$ cat src/rtl/ifq_pkg.sv
// ifq_pkg: shared constants and entry type for the IF/ID instruction queue
package ifq_pkg;
    localparam int DEPTH_DEF = 4;
    localparam logic [31:0] NOP = 32'h0000_0000;
    localparam logic [31:0] PC_INC = 32'd4;

    typedef struct packed {
        logic [31:0] inst;
        logic [31:0] pc;
    } entry_t;

    function automatic logic [31:0] pc_next(input logic [31:0] pc);
        return pc + PC_INC;
    endfunction
endpackage

$ cat src/rtl/if_id_queue_if.sv
// if_id_queue_if: fetch-side and decode-side handshake bundle for the IF/ID queue
interface if_id_queue_if import ifq_pkg::*; #(parameter int DEPTH = DEPTH_DEF);
    localparam int CW = $clog2(DEPTH) + 1;
    logic          InValid;
    logic          InReady;
    logic [31:0]   InstIn;
    logic [31:0]   PCIn;
    logic          Flush;
    logic          OutValid;
    logic          OutReady;
    logic [31:0]   InstOut;
    logic [31:0]   PCOut;
    logic [31:0]   PC4Out;
    logic [CW-1:0] Count;

    modport master (
        output InValid, InstIn, PCIn, Flush, OutReady,
        input  InReady, OutValid, InstOut, PCOut, PC4Out, Count
    );

    modport slave (
        input  InValid, InstIn, PCIn, Flush, OutReady,
        output InReady, OutValid, InstOut, PCOut, PC4Out, Count
    );
endinterface

$ cat src/rtl/ifq_mem.sv
// ifq_mem: DEPTH x 64-bit entry storage, synchronous write, combinational read
module ifq_mem #(
    parameter int DEPTH = 4
) (
    input  logic                     Clk,
    input  logic                     i_we,
    input  logic [$clog2(DEPTH)-1:0] i_waddr,
    input  logic [63:0]              i_wdata,
    input  logic [$clog2(DEPTH)-1:0] i_raddr,
    output logic [63:0]              o_rdata
);
    logic [63:0] r_mem [DEPTH];

    // write the accepted entry; contents are never cleared, validity lives in the count
    always_ff @(posedge Clk) begin
        if (i_we) r_mem[i_waddr] <= i_wdata;
    end

    assign o_rdata = r_mem[i_raddr];
endmodule

$ cat src/rtl/if_id_queue.sv
// if_id_queue: FIFO between fetch and decode with flush, gated NOP outputs and PC+4
module if_id_queue import ifq_pkg::*; #(
    parameter int DEPTH = DEPTH_DEF
) (
    input logic          Clk,
    input logic          Clr,
    if_id_queue_if.slave q
);
    localparam int AW = $clog2(DEPTH);
    localparam int CW = AW + 1;

    logic [AW-1:0] r_wp;
    logic [AW-1:0] r_rp;
    logic [CW-1:0] r_count;
    logic          w_valid;
    logic          w_ready;
    logic          w_push;
    logic          w_pop;
    entry_t        w_head;

    ifq_mem #(.DEPTH(DEPTH)) u_mem (
        .Clk     (Clk),
        .i_we    (w_push),
        .i_waddr (r_wp),
        .i_wdata ({q.InstIn, q.PCIn}),
        .i_raddr (r_rp),
        .o_rdata (w_head)
    );

    // handshakes come only from stored state; flush and reset cancel any transfer
    always_comb begin
        w_valid    = r_count != '0;
        w_ready    = r_count < CW'(DEPTH);
        w_push     = q.InValid & w_ready & ~q.Flush & ~Clr;
        w_pop      = w_valid & q.OutReady & ~q.Flush & ~Clr;
        q.InReady  = w_ready;
        q.OutValid = w_valid;
        q.Count    = r_count;
        q.InstOut  = w_valid ? w_head.inst : NOP;
        q.PCOut    = w_valid ? w_head.pc : 32'h0;
        q.PC4Out   = w_valid ? pc_next(w_head.pc) : 32'h0;
    end

    // pointers wrap naturally at the power-of-two depth; flush behaves like reset
    always_ff @(posedge Clk) begin
        if (Clr || q.Flush) begin
            r_wp    <= '0;
            r_rp    <= '0;
            r_count <= '0;
        end else begin
            if (w_push) r_wp <= r_wp + 1'b1;
            if (w_pop) r_rp <= r_rp + 1'b1;
            r_count <= r_count + CW'(w_push) - CW'(w_pop);
        end
    end
endmodule
$ cat src/flat_wrapper.sv
// flat-port wrapper written by rule: the top's interface ports become plain ports
module if_id_queue_flat import ifq_pkg::*;
#(
    parameter int DEPTH = DEPTH_DEF
)
  (Clk, Clr, q_InValid, q_InstIn, q_PCIn, q_Flush, q_OutReady, q_InReady, q_OutValid, q_InstOut, q_PCOut, q_PC4Out, q_Count);
  if_id_queue_if #(.DEPTH(DEPTH)) q_i ();
  input logic Clk;
  input logic Clr;
  input wire logic [$bits(q_i.InValid)-1:0] q_InValid;
  input wire logic [$bits(q_i.InstIn)-1:0] q_InstIn;
  input wire logic [$bits(q_i.PCIn)-1:0] q_PCIn;
  input wire logic [$bits(q_i.Flush)-1:0] q_Flush;
  input wire logic [$bits(q_i.OutReady)-1:0] q_OutReady;
  output wire logic [$bits(q_i.InReady)-1:0] q_InReady;
  output wire logic [$bits(q_i.OutValid)-1:0] q_OutValid;
  output wire logic [$bits(q_i.InstOut)-1:0] q_InstOut;
  output wire logic [$bits(q_i.PCOut)-1:0] q_PCOut;
  output wire logic [$bits(q_i.PC4Out)-1:0] q_PC4Out;
  output wire logic [$bits(q_i.Count)-1:0] q_Count;
  assign q_i.InValid = q_InValid;
  assign q_i.InstIn = q_InstIn;
  assign q_i.PCIn = q_PCIn;
  assign q_i.Flush = q_Flush;
  assign q_i.OutReady = q_OutReady;
  assign q_InReady = q_i.InReady;
  assign q_OutValid = q_i.OutValid;
  assign q_InstOut = q_i.InstOut;
  assign q_PCOut = q_i.PCOut;
  assign q_PC4Out = q_i.PC4Out;
  assign q_Count = q_i.Count;
  if_id_queue #(.DEPTH(DEPTH)) u_core (.Clk(Clk), .Clr(Clr), .q(q_i));
endmodule
$ cat config.mk
export PLATFORM = ihp-sg13g2
export DESIGN_NAME = if_id_queue_flat
export DESIGN_NICKNAME = d
export VERILOG_FILES = /design/src/rtl/ifq_pkg.sv /design/src/rtl/if_id_queue_if.sv /design/src/rtl/ifq_mem.sv /design/src/rtl/if_id_queue.sv /design/src/flat_wrapper.sv
export SDC_FILE = /design/constraint.sdc
export NUM_CORES = 1
export LEC_CHECK = 0
export ABC_AREA = 1
export BUFFER_PORTS_ARGS = -buffer_cell sg13g2_buf_2
export CORE_UTILIZATION = 63
export CTS_CLUSTER_DIAMETER = 50
export DETAILED_ROUTE_END_ITERATION = 6
export PLACE_DENSITY = 0.93
export SYNTH_ARGS = -nofsm -noshare
export SYNTH_HDL_FRONTEND = slang
export SYNTH_SLANG_ARGS = --single-unit
$ cat constraint.sdc
create_clock -name Clk -period 6.82 [get_ports Clk]
set_input_delay 1.023 -clock Clk [delete_from_list [all_inputs] [get_ports Clk]]
set_output_delay 1.023 -clock Clk [all_outputs]
set_load 0.01 [all_outputs]
==> metrics, run 1 <==
status=finished clean; Die Width=between 200 and 250 µm; GPL Wtd Cong=0.522; clock buffer count from CTS=48; CP startpoint kind=flop; HPWL after DPL=around 37 mm; max-fanout violation count=0; hold_ws=285 ps; Seq cells post-synth=265; fin area=slightly below 30000 µm²; Post-CTS Setup Bufs=0; # DRC=0; DP Area=~27000 µm²; initial drt markers=a little under 1000; Synth top area share=0.549; largest net degree at the start of global routing=9; ys flop type=dfrbpq_1; Post-Place Worst Slack=between 2000 and 2500 ps; global-route wire length before repair=approximately 79 mm; # Taps=0; Avg Vias per Cell=about 5.8; CP Max Fanout=8; Final Hold Violating Endpoints=0; Worst EP required=5800 ps; final WL=49.5 mm; core area=roughly 37000 µm²; syn_area_per_cell=about 15 µm²; Root Driver=buf_8; post-CTS sizing=0; Finished Core Util=0.810; total power=approximately 4.0 mW; Pwr per Cell Area=136 nW/µm²; Mapped Area=approximately 24000 µm²; placed cells=a little over 2000; die area=roughly 52000 µm²; worst r2r src=u_core.q.Count[2]; FP Rows=50; Final nets=about 2200; CP endpoint kind=primary output; Fmax=slightly below 200 MHz; Worst-path clk slew=about 20 ps; Hold Startpoint=u_core.u_mem.r_mem[0][42]; DR WL/cell=between 20 and 25 µm; fin crit share=0.749; initial antenna violation count=0; crit path kind=reg2out; chip height=approximately 230 µm; hold endpoint=u_core.u_mem.r_mem[0][42]; Slew headroom=0.833; Overflow after GRT=0; vias in the first global route=approximately 12000; share of cells above drive strength 1=0.114; Initial Util=0.647; Distinct cells, synth=28; reg-to-reg setup timing slack=approximately 4800 ps; Worst Skew=roughly 7.2 ps; WL Metal3=about 19 mm; DR pass1 iterations=5; Clk Latency, worst-skew pair=about 300 ps; Non-Filler Instances=around 2100; Post-DRT Antenna Nets=0; final setup margin=1710 ps; r2r endpoint=u_core.u_mem.r_mem[0][47]; Filler cells=1377; IO Pins=170; peak supply drop=0.00513 V; LEAKAGE=about 650 nW; top sig layer=Metal5; CTS tree=done; Worst R2R Path Depth=11; final setup fails=0; H-tree depth=3; Area contributors post-synth=dfrbpq_1 55%, o21ai_1 12%, nand2_1 11%; area delta synth->final=25.2%; hold bufs inserted after CTS=0; Synth Instances=between 1500 and 2000; top cells by count, synth=355 x nand2_1, 317 x o21ai_1, 265 x dfrbpq_1; Clock Sinks=around 270; hold crit path type=reg2reg; Yosys top cell by area=dfrbpq_1; wire length on Metal4=roughly 3.2 mm; Global Route Usage Sum=0.125; vias post-DR=roughly 12000; RSZ-0062 raised after global routing=no; Longest Clk Path Bufs=3; IO buf count=approximately 170; Slew @ Worst Pin=about 420 ps; Critical Path AT=a little over 4000 ps; Total Neg Setup Slack=0 ps; min Tclk post-route=5110 ps; antenna fix cells=0; YS warnings=1; most common cell in the netlist=nand2_1; Seq/Total Area, Yosys=0.549; final slew viol count=0; worst hold path depth=2; Metal2 Wirelength=about 27 mm; maxcap violations=0
critical path, stage by stage (launching register included):
cell      delay (ps)
dfrbpq_1         370
buf_1            230
buf_1            190
buf_1            180
buf_1            190
buf_1            190
buf_1            190
buf_1            180
buf_1            180
buf_1            200
a21oi_1          130
o21ai_1           60
nand2_1          130
nor4_1           250
inv_1             90
nor3_2           170
nand4_1          310
nor3_2           190
nand2_1          120
nand2_1           50
nor2b_2          100
buf_2             90
sequential cells by signal, summed over array words and instances (netlist names), named ones only:
register,count
u_core.u_mem.r_mem,256
u_core.q.Count,3
u_core.r_wp,2
u_core.r_rp,2
logic make-up (layout without fill, tap and decap cells):
kind of cell    after synthesis  after routing  synth area share
simple gates                602            602             0.202
buf+inv                     271            549            0.0753
other cells                   1            265          0.000307
compound gates              445            445             0.173
flops                       265            265             0.549
xor+xnor                      1              1          0.000614
per-layer routing:
layer,up-vias,global-route usage
Metal4,6,0.00651
Metal3,528,0.171
Metal1,6152,-
Metal5,-,0
Metal2,5554,0.341
cells in the final DEF, fill, tap and decap left out, drive strengths merged:
master / netlist / final
nor4: 1 / 1
inv: 160 / 173
nand2b: 71 / 71
nor2: 60 / 60
and3: 1 / 1
xor2: 1 / 1
nor3: 25 / 25
a221oi: 1 / 1
dfrbpq: 265 / 265
buf: 111 / 376
and2: 4 / 4
nor2b: 12 / 12
nand3: 64 / 64
a21oi: 115 / 115
nand2: 359 / 359
nand4: 5 / 5
tiehi: 1 / 265
a21o: 12 / 12
o21ai: 317 / 317
how the worst max path moves through the flow:
| stage | start | to | slack (ps) |
|---|---|---|---|
| final | flop | q_PC4Out[30] | 1710 |
| after global routing | flop | q_PC4Out[30] | 1380 |
| after CTS | flop | q_PC4Out[30] | 1790 |
| after detailed placement | flop | q_PC4Out[30] | 2280 |
| after global placement | flop | q_PC4Out[30] | 2570 |
| after floorplan | flop | q_PC4Out[30] | 3680 |
where the power goes:
part | switching (mW) | internal (mW)
logic | 0.139 | 0.0890
registers | 0.0367 | 2.24
clock network | 0.490 | 1.03
area by class of cell:
class                      count  area, µm²  area share
inverter                     160        902      0.0305
tie                          265       1920      0.0650
timing repair buffer         322       2640      0.0893
multi-input combinational   1048       8870       0.300
clock buffer                  54       2190      0.0739
clock inverter                13       87.1     0.00294
sequential                   265      13000       0.439
Note: power is estimated with default switching activity, not from simulation.
==> run 2, diff against run 1 <==
Settings changed: CORE_UTILIZATION 63 to 58, PLACE_DENSITY 0.93 to 0.87.
Clock period 6.82 ns to 5 ns, I/O delays scaled along.
==> metrics, run 2 (synthesis results as in run 1) <==
commonest non-fill, non-tap cells in the layout=355 x nand2_1, 317 x o21ai_1, 265 x dfrbpq_1, 265 x tiehi, 169 x buf_2; share of cells above drive strength 1=0.119; Clock Power Share=0.410; Most flops, register=u_core.u_mem.r_mem; fin area=30000 µm²; Finished Core Util=0.743; die area=around 56000 µm²; IO buf count=between 150 and 200; Overflow after GRT=0; Worst Skew=about 6.5 ps; GPL Wtd Cong=0.508; Total Neg Setup Slack=0 ps; FP Rows=53; Root Driver=buf_8; IO Pins=170; most common cell after layout, fill and taps aside=nand2_1; Clk Latency, worst-skew pair=just over 300 ps; status=finished clean; Die Width=between 200 and 250 µm; Final nets=between 2000 and 2500; RSZ-0062 raised after global routing=no; CP startpoint kind=flop; Post-CTS Setup Bufs=0; largest net degree at the start of global routing=9; CP endpoint kind=primary output; DP Area=~27000 µm²; Slew @ Worst Pin=~400 ps; Worst path max stage delay=330 ps; # Taps=0; DR pass1 iterations=6; max reg flops=around 260; CTS tree=done; Seq pwr share=0.538; Post-DRT Antenna Nets=0; Initial Util=0.585; peak supply drop=a little over 0.004 V; hold bufs inserted after CTS=0; initial antenna violation count=0; Pint=just under 5 mW; Pwr per Cell Area=192 nW/µm²; post-CTS sizing=0; hold_ws=~280 ps; antenna fix cells=0; Filler cells=1769; CP Max Fanout=8; HPWL after DPL=35.9 mm; final setup fails=0; CP Cell Sequence=buf_1 -> buf_1 -> nand2_1 -> nand3_1 -> nand2_2 -> nor2_2 -> nand4_1 -> nor3_2 -> nand4_1 -> nor3_2 -> nand4_1 -> nor3_2 -> nand4_1 -> nor3_2 -> nand2_1 -> nand2_1 -> nor2b_2 -> buf_2; vias post-DR=12030; Crit-path slowest cell=dfrbpq_1; Slew headroom=0.843; final WL=approximately 47 mm; maxcap violations=0; Sw Pwr=about 0.96 mW; global-route wire length before repair=roughly 75 mm; # DRC=0; min Tclk post-route=4340 ps; Final Hold Violating Endpoints=0; H-tree depth=3; max-fanout violation count=0; Fmax=between 200 and 250 MHz; fin crit share=0.867; chip height=237 µm; Critical Path AT=between 3000 and 4000 ps; vias in the first global route=between 10000 and 15000; hold crit path type=reg2reg; Worst-path clk slew=about 30 ps; combinational share of power=0.053; area delta synth->final=26.9%; crit path kind=reg2out; Avg Vias per Cell=5.62; Global Route Usage Sum=0.110; DR WL/cell=~22 µm; core area=~40000 µm²; Net Sw Frac=0.166; Clock Sinks=around 270; Longest Clk Path Bufs=3; clock buffer count from CTS=50; Worst EP required=roughly 4300 ps; final slew viol count=0; initial drt markers=approximately 970; LEAKAGE=around 850 nW
## run 2: worst paths after layout
check	from	end	slack, ps	depth (start not counted)
min	u_core.u_mem.r_mem[1][40]	u_core.u_mem.r_mem[1][40]	280	2
max	flop	q_PC4Out[30]	660	18
max reg2reg	u_core.q.Count[2]	u_core.u_mem.r_mem[1][41]	2950	11
min reg2reg	u_core.u_mem.r_mem[1][40]	u_core.u_mem.r_mem[1][40]	280	2
## run 2: routing by layer
metal,routed length (µm),track usage
Metal3,18500,0.154
Metal2,26500,0.295
Metal5,6,0
Metal4,2520,0.00395
## run 2: cell type report
type | instances | area, µm² | share of cell area
multi-input cells | 1048 | 8870 | 0.296
clock inverters | 16 | 125 | 0.00417
clock buffers | 63 | 2550 | 0.0851
repair buffers | 322 | 2640 | 0.0881
inverters | 160 | 902 | 0.0301
flip-flops and latches | 265 | 13000 | 0.433
tie cells | 265 | 1920 | 0.0641
## run 2: power by group through the flow
stage	logic (mW)	registers, mW	clock network (mW)
global placement	0.281	3.12	0
detailed placement	0.294	3.12	0
floorplan	0.214	3.11	0
global route	0.346	3.11	2.45
CTS	0.300	3.10	2.37
finish	0.305	3.10	2.36
## run 2: stage by stage
step                      total power, mW  std cells  worst slack, ps
after floorplan                      3.32       1849             2130
after global placement               3.40       2060             1330
after detailed placement             3.42       2060             1130
after CTS                            5.77       2139              697
after global routing                 5.91       2139              276
final                                5.77       2139              664
## run 2: critical path, delay by kind of cell (launching register included)
family	cells	cell delay [ps]
and+or+nand+nor	15	2400
DFF	1	330
buffers and inverters	3	540
==> run 3, diff against run 2 <==
Settings changed: CORE_UTILIZATION 58 to 59, CTS_BUF_LIST set to sg13g2_buf_8, PLACE_DENSITY 0.87 to 0.88.
==> metrics, run 3 (synthesis results as in run 1) <==
Post-Place Worst Slack=approximately 1100 ps; crit path kind=reg2out; CP Cell Sequence=buf_1 -> buf_1 -> nand2_1 -> nand3_1 -> nand2_2 -> nor2_2 -> nand4_1 -> nor3_2 -> nand4_1 -> nor3_2 -> nand4_1 -> nor3_2 -> nand4_1 -> nor3_2 -> nand2_1 -> nand2_1 -> nor2b_2 -> buf_2; CP top delay family=simple AND/OR/NAND/NOR gates; global-route wire length before repair=74.2 mm; # DRC=0; hold crit path type=reg2reg; CTS tree=done; Clock Sinks=265; Most flops, register=u_core.u_mem.r_mem; IO buf count=about 170; Avg Vias per Cell=about 5.5; Critical Path AT=3470 ps; Global Route Usage Sum=0.110; Slew headroom=0.865; GPL Wtd Cong=0.513; CP Max Fanout=8; largest net degree at the start of global routing=9; DR WL/cell=about 22 µm; most common cell after layout, fill and taps aside=nand2_1; DR pass1 iterations=5; RSZ-0062 raised after global routing=no; # Taps=0; IO Pins=170; CP endpoint kind=primary output; Die Width=approximately 240 µm; Worst-path clk slew=around 30 ps; final setup fails=0; Final nets=around 2200; max-fanout violation count=0; share of cells above drive strength 1=0.115; final setup margin=roughly 780 ps; Worst path max stage delay=around 300 ps; hold_ws=286 ps; CP startpoint kind=flop; hold bufs inserted after CTS=0; Initial Util=0.602; initial drt markers=~850; Post-DRT Antenna Nets=0; H-tree depth=3; Pwr per Cell Area=between 150 and 200 nW/µm²; LEAKAGE=between 800 and 900 nW; die area=55300 µm²; vias in the first global route=11665; Worst EP required=4250 ps; Worst Skew=9.33 ps; Finished Core Util=0.732; area delta synth->final=21.5%; clock buffer count from CTS=48; maxcap violations=0; Longest Clk Path Bufs=3; HPWL after DPL=~37 mm; Slew @ Worst Pin=~340 ps; max reg flops=approximately 260; FP Rows=between 50 and 60; Overflow after GRT=0; final slew viol count=0; final WL=about 47 mm; min Tclk post-route=roughly 4200 ps; Post-CTS Setup Bufs=0; Clk Latency, worst-skew pair=around 280 ps; CP Buf/Inv Count=3; fin crit share=0.845; Final Hold Violating Endpoints=0; reg-to-reg setup timing slack=3040 ps; Filler cells=approximately 1800; Crit-path slowest cell=nand4_1; peak supply drop=approximately 0.0042 V; vias post-DR=approximately 12000; Root Driver=buf_8; core area=a little under 40000 µm²; Fmax=237 MHz; chip height=around 240 µm; total power=roughly 4.8 mW; post-CTS sizing=0; Total Neg Setup Slack=0 ps; status=finished clean; initial antenna violation count=0; antenna fix cells=0; commonest non-fill, non-tap cells in the layout=355 x nand2_1, 317 x o21ai_1, 265 x dfrbpq_1, 265 x tiehi, 169 x buf_2
[run 3: worst paths after layout]
check | from | end | cells after the start
hold / removal | u_core.u_mem.r_mem[1][46] | u_core.u_mem.r_mem[1][46] | 2
setup reg to reg | u_core.q.Count[2] | u_core.u_mem.r_mem[2][34] | 10
setup / recovery | flop | q_PC4Out[30] | 18
hold reg to reg | u_core.u_mem.r_mem[1][46] | u_core.u_mem.r_mem[1][46] | 2
[run 3: routing by layer]
metal	vias to the layer above	routed length, µm	GRT usage
Metal2	5314	26200	0.294
Metal1	6160	-	-
Metal5	-	0	0
Metal3	348	18400	0.158
Metal4	0	2100	0.00346
[run 3: cell type report]
cell class                      instances  area, µm²  area share
Clock buffer                           54       1270      0.0444
Clock inverter                         16        116     0.00404
Inverter                              160        902      0.0314
Multi-Input combinational cell       1048       8870       0.309
Sequential cell                       265      13000       0.452
Tie cell                              265       1920      0.0670
Timing Repair Buffer                  323       2650      0.0923
[run 3: power by group]
group	switching, mW	internal [mW]	total, mW
logic	0.183	0.121	0.304
registers	0.0495	3.05	3.10
clock network	0.571	0.811	1.38
[run 3: metrics by stage]
step,area (µm²),cells
global route,28700,2131
CTS,28700,2131
detailed placement,27300,2061
finish,28700,2131
global placement,27300,2061
floorplan,25600,1849
[run 3: tightest hold or removal path: stages (launching register included)]
cell and delay [ps]:
dfrbpq_1 170, nand2_1 40, o21ai_1 40
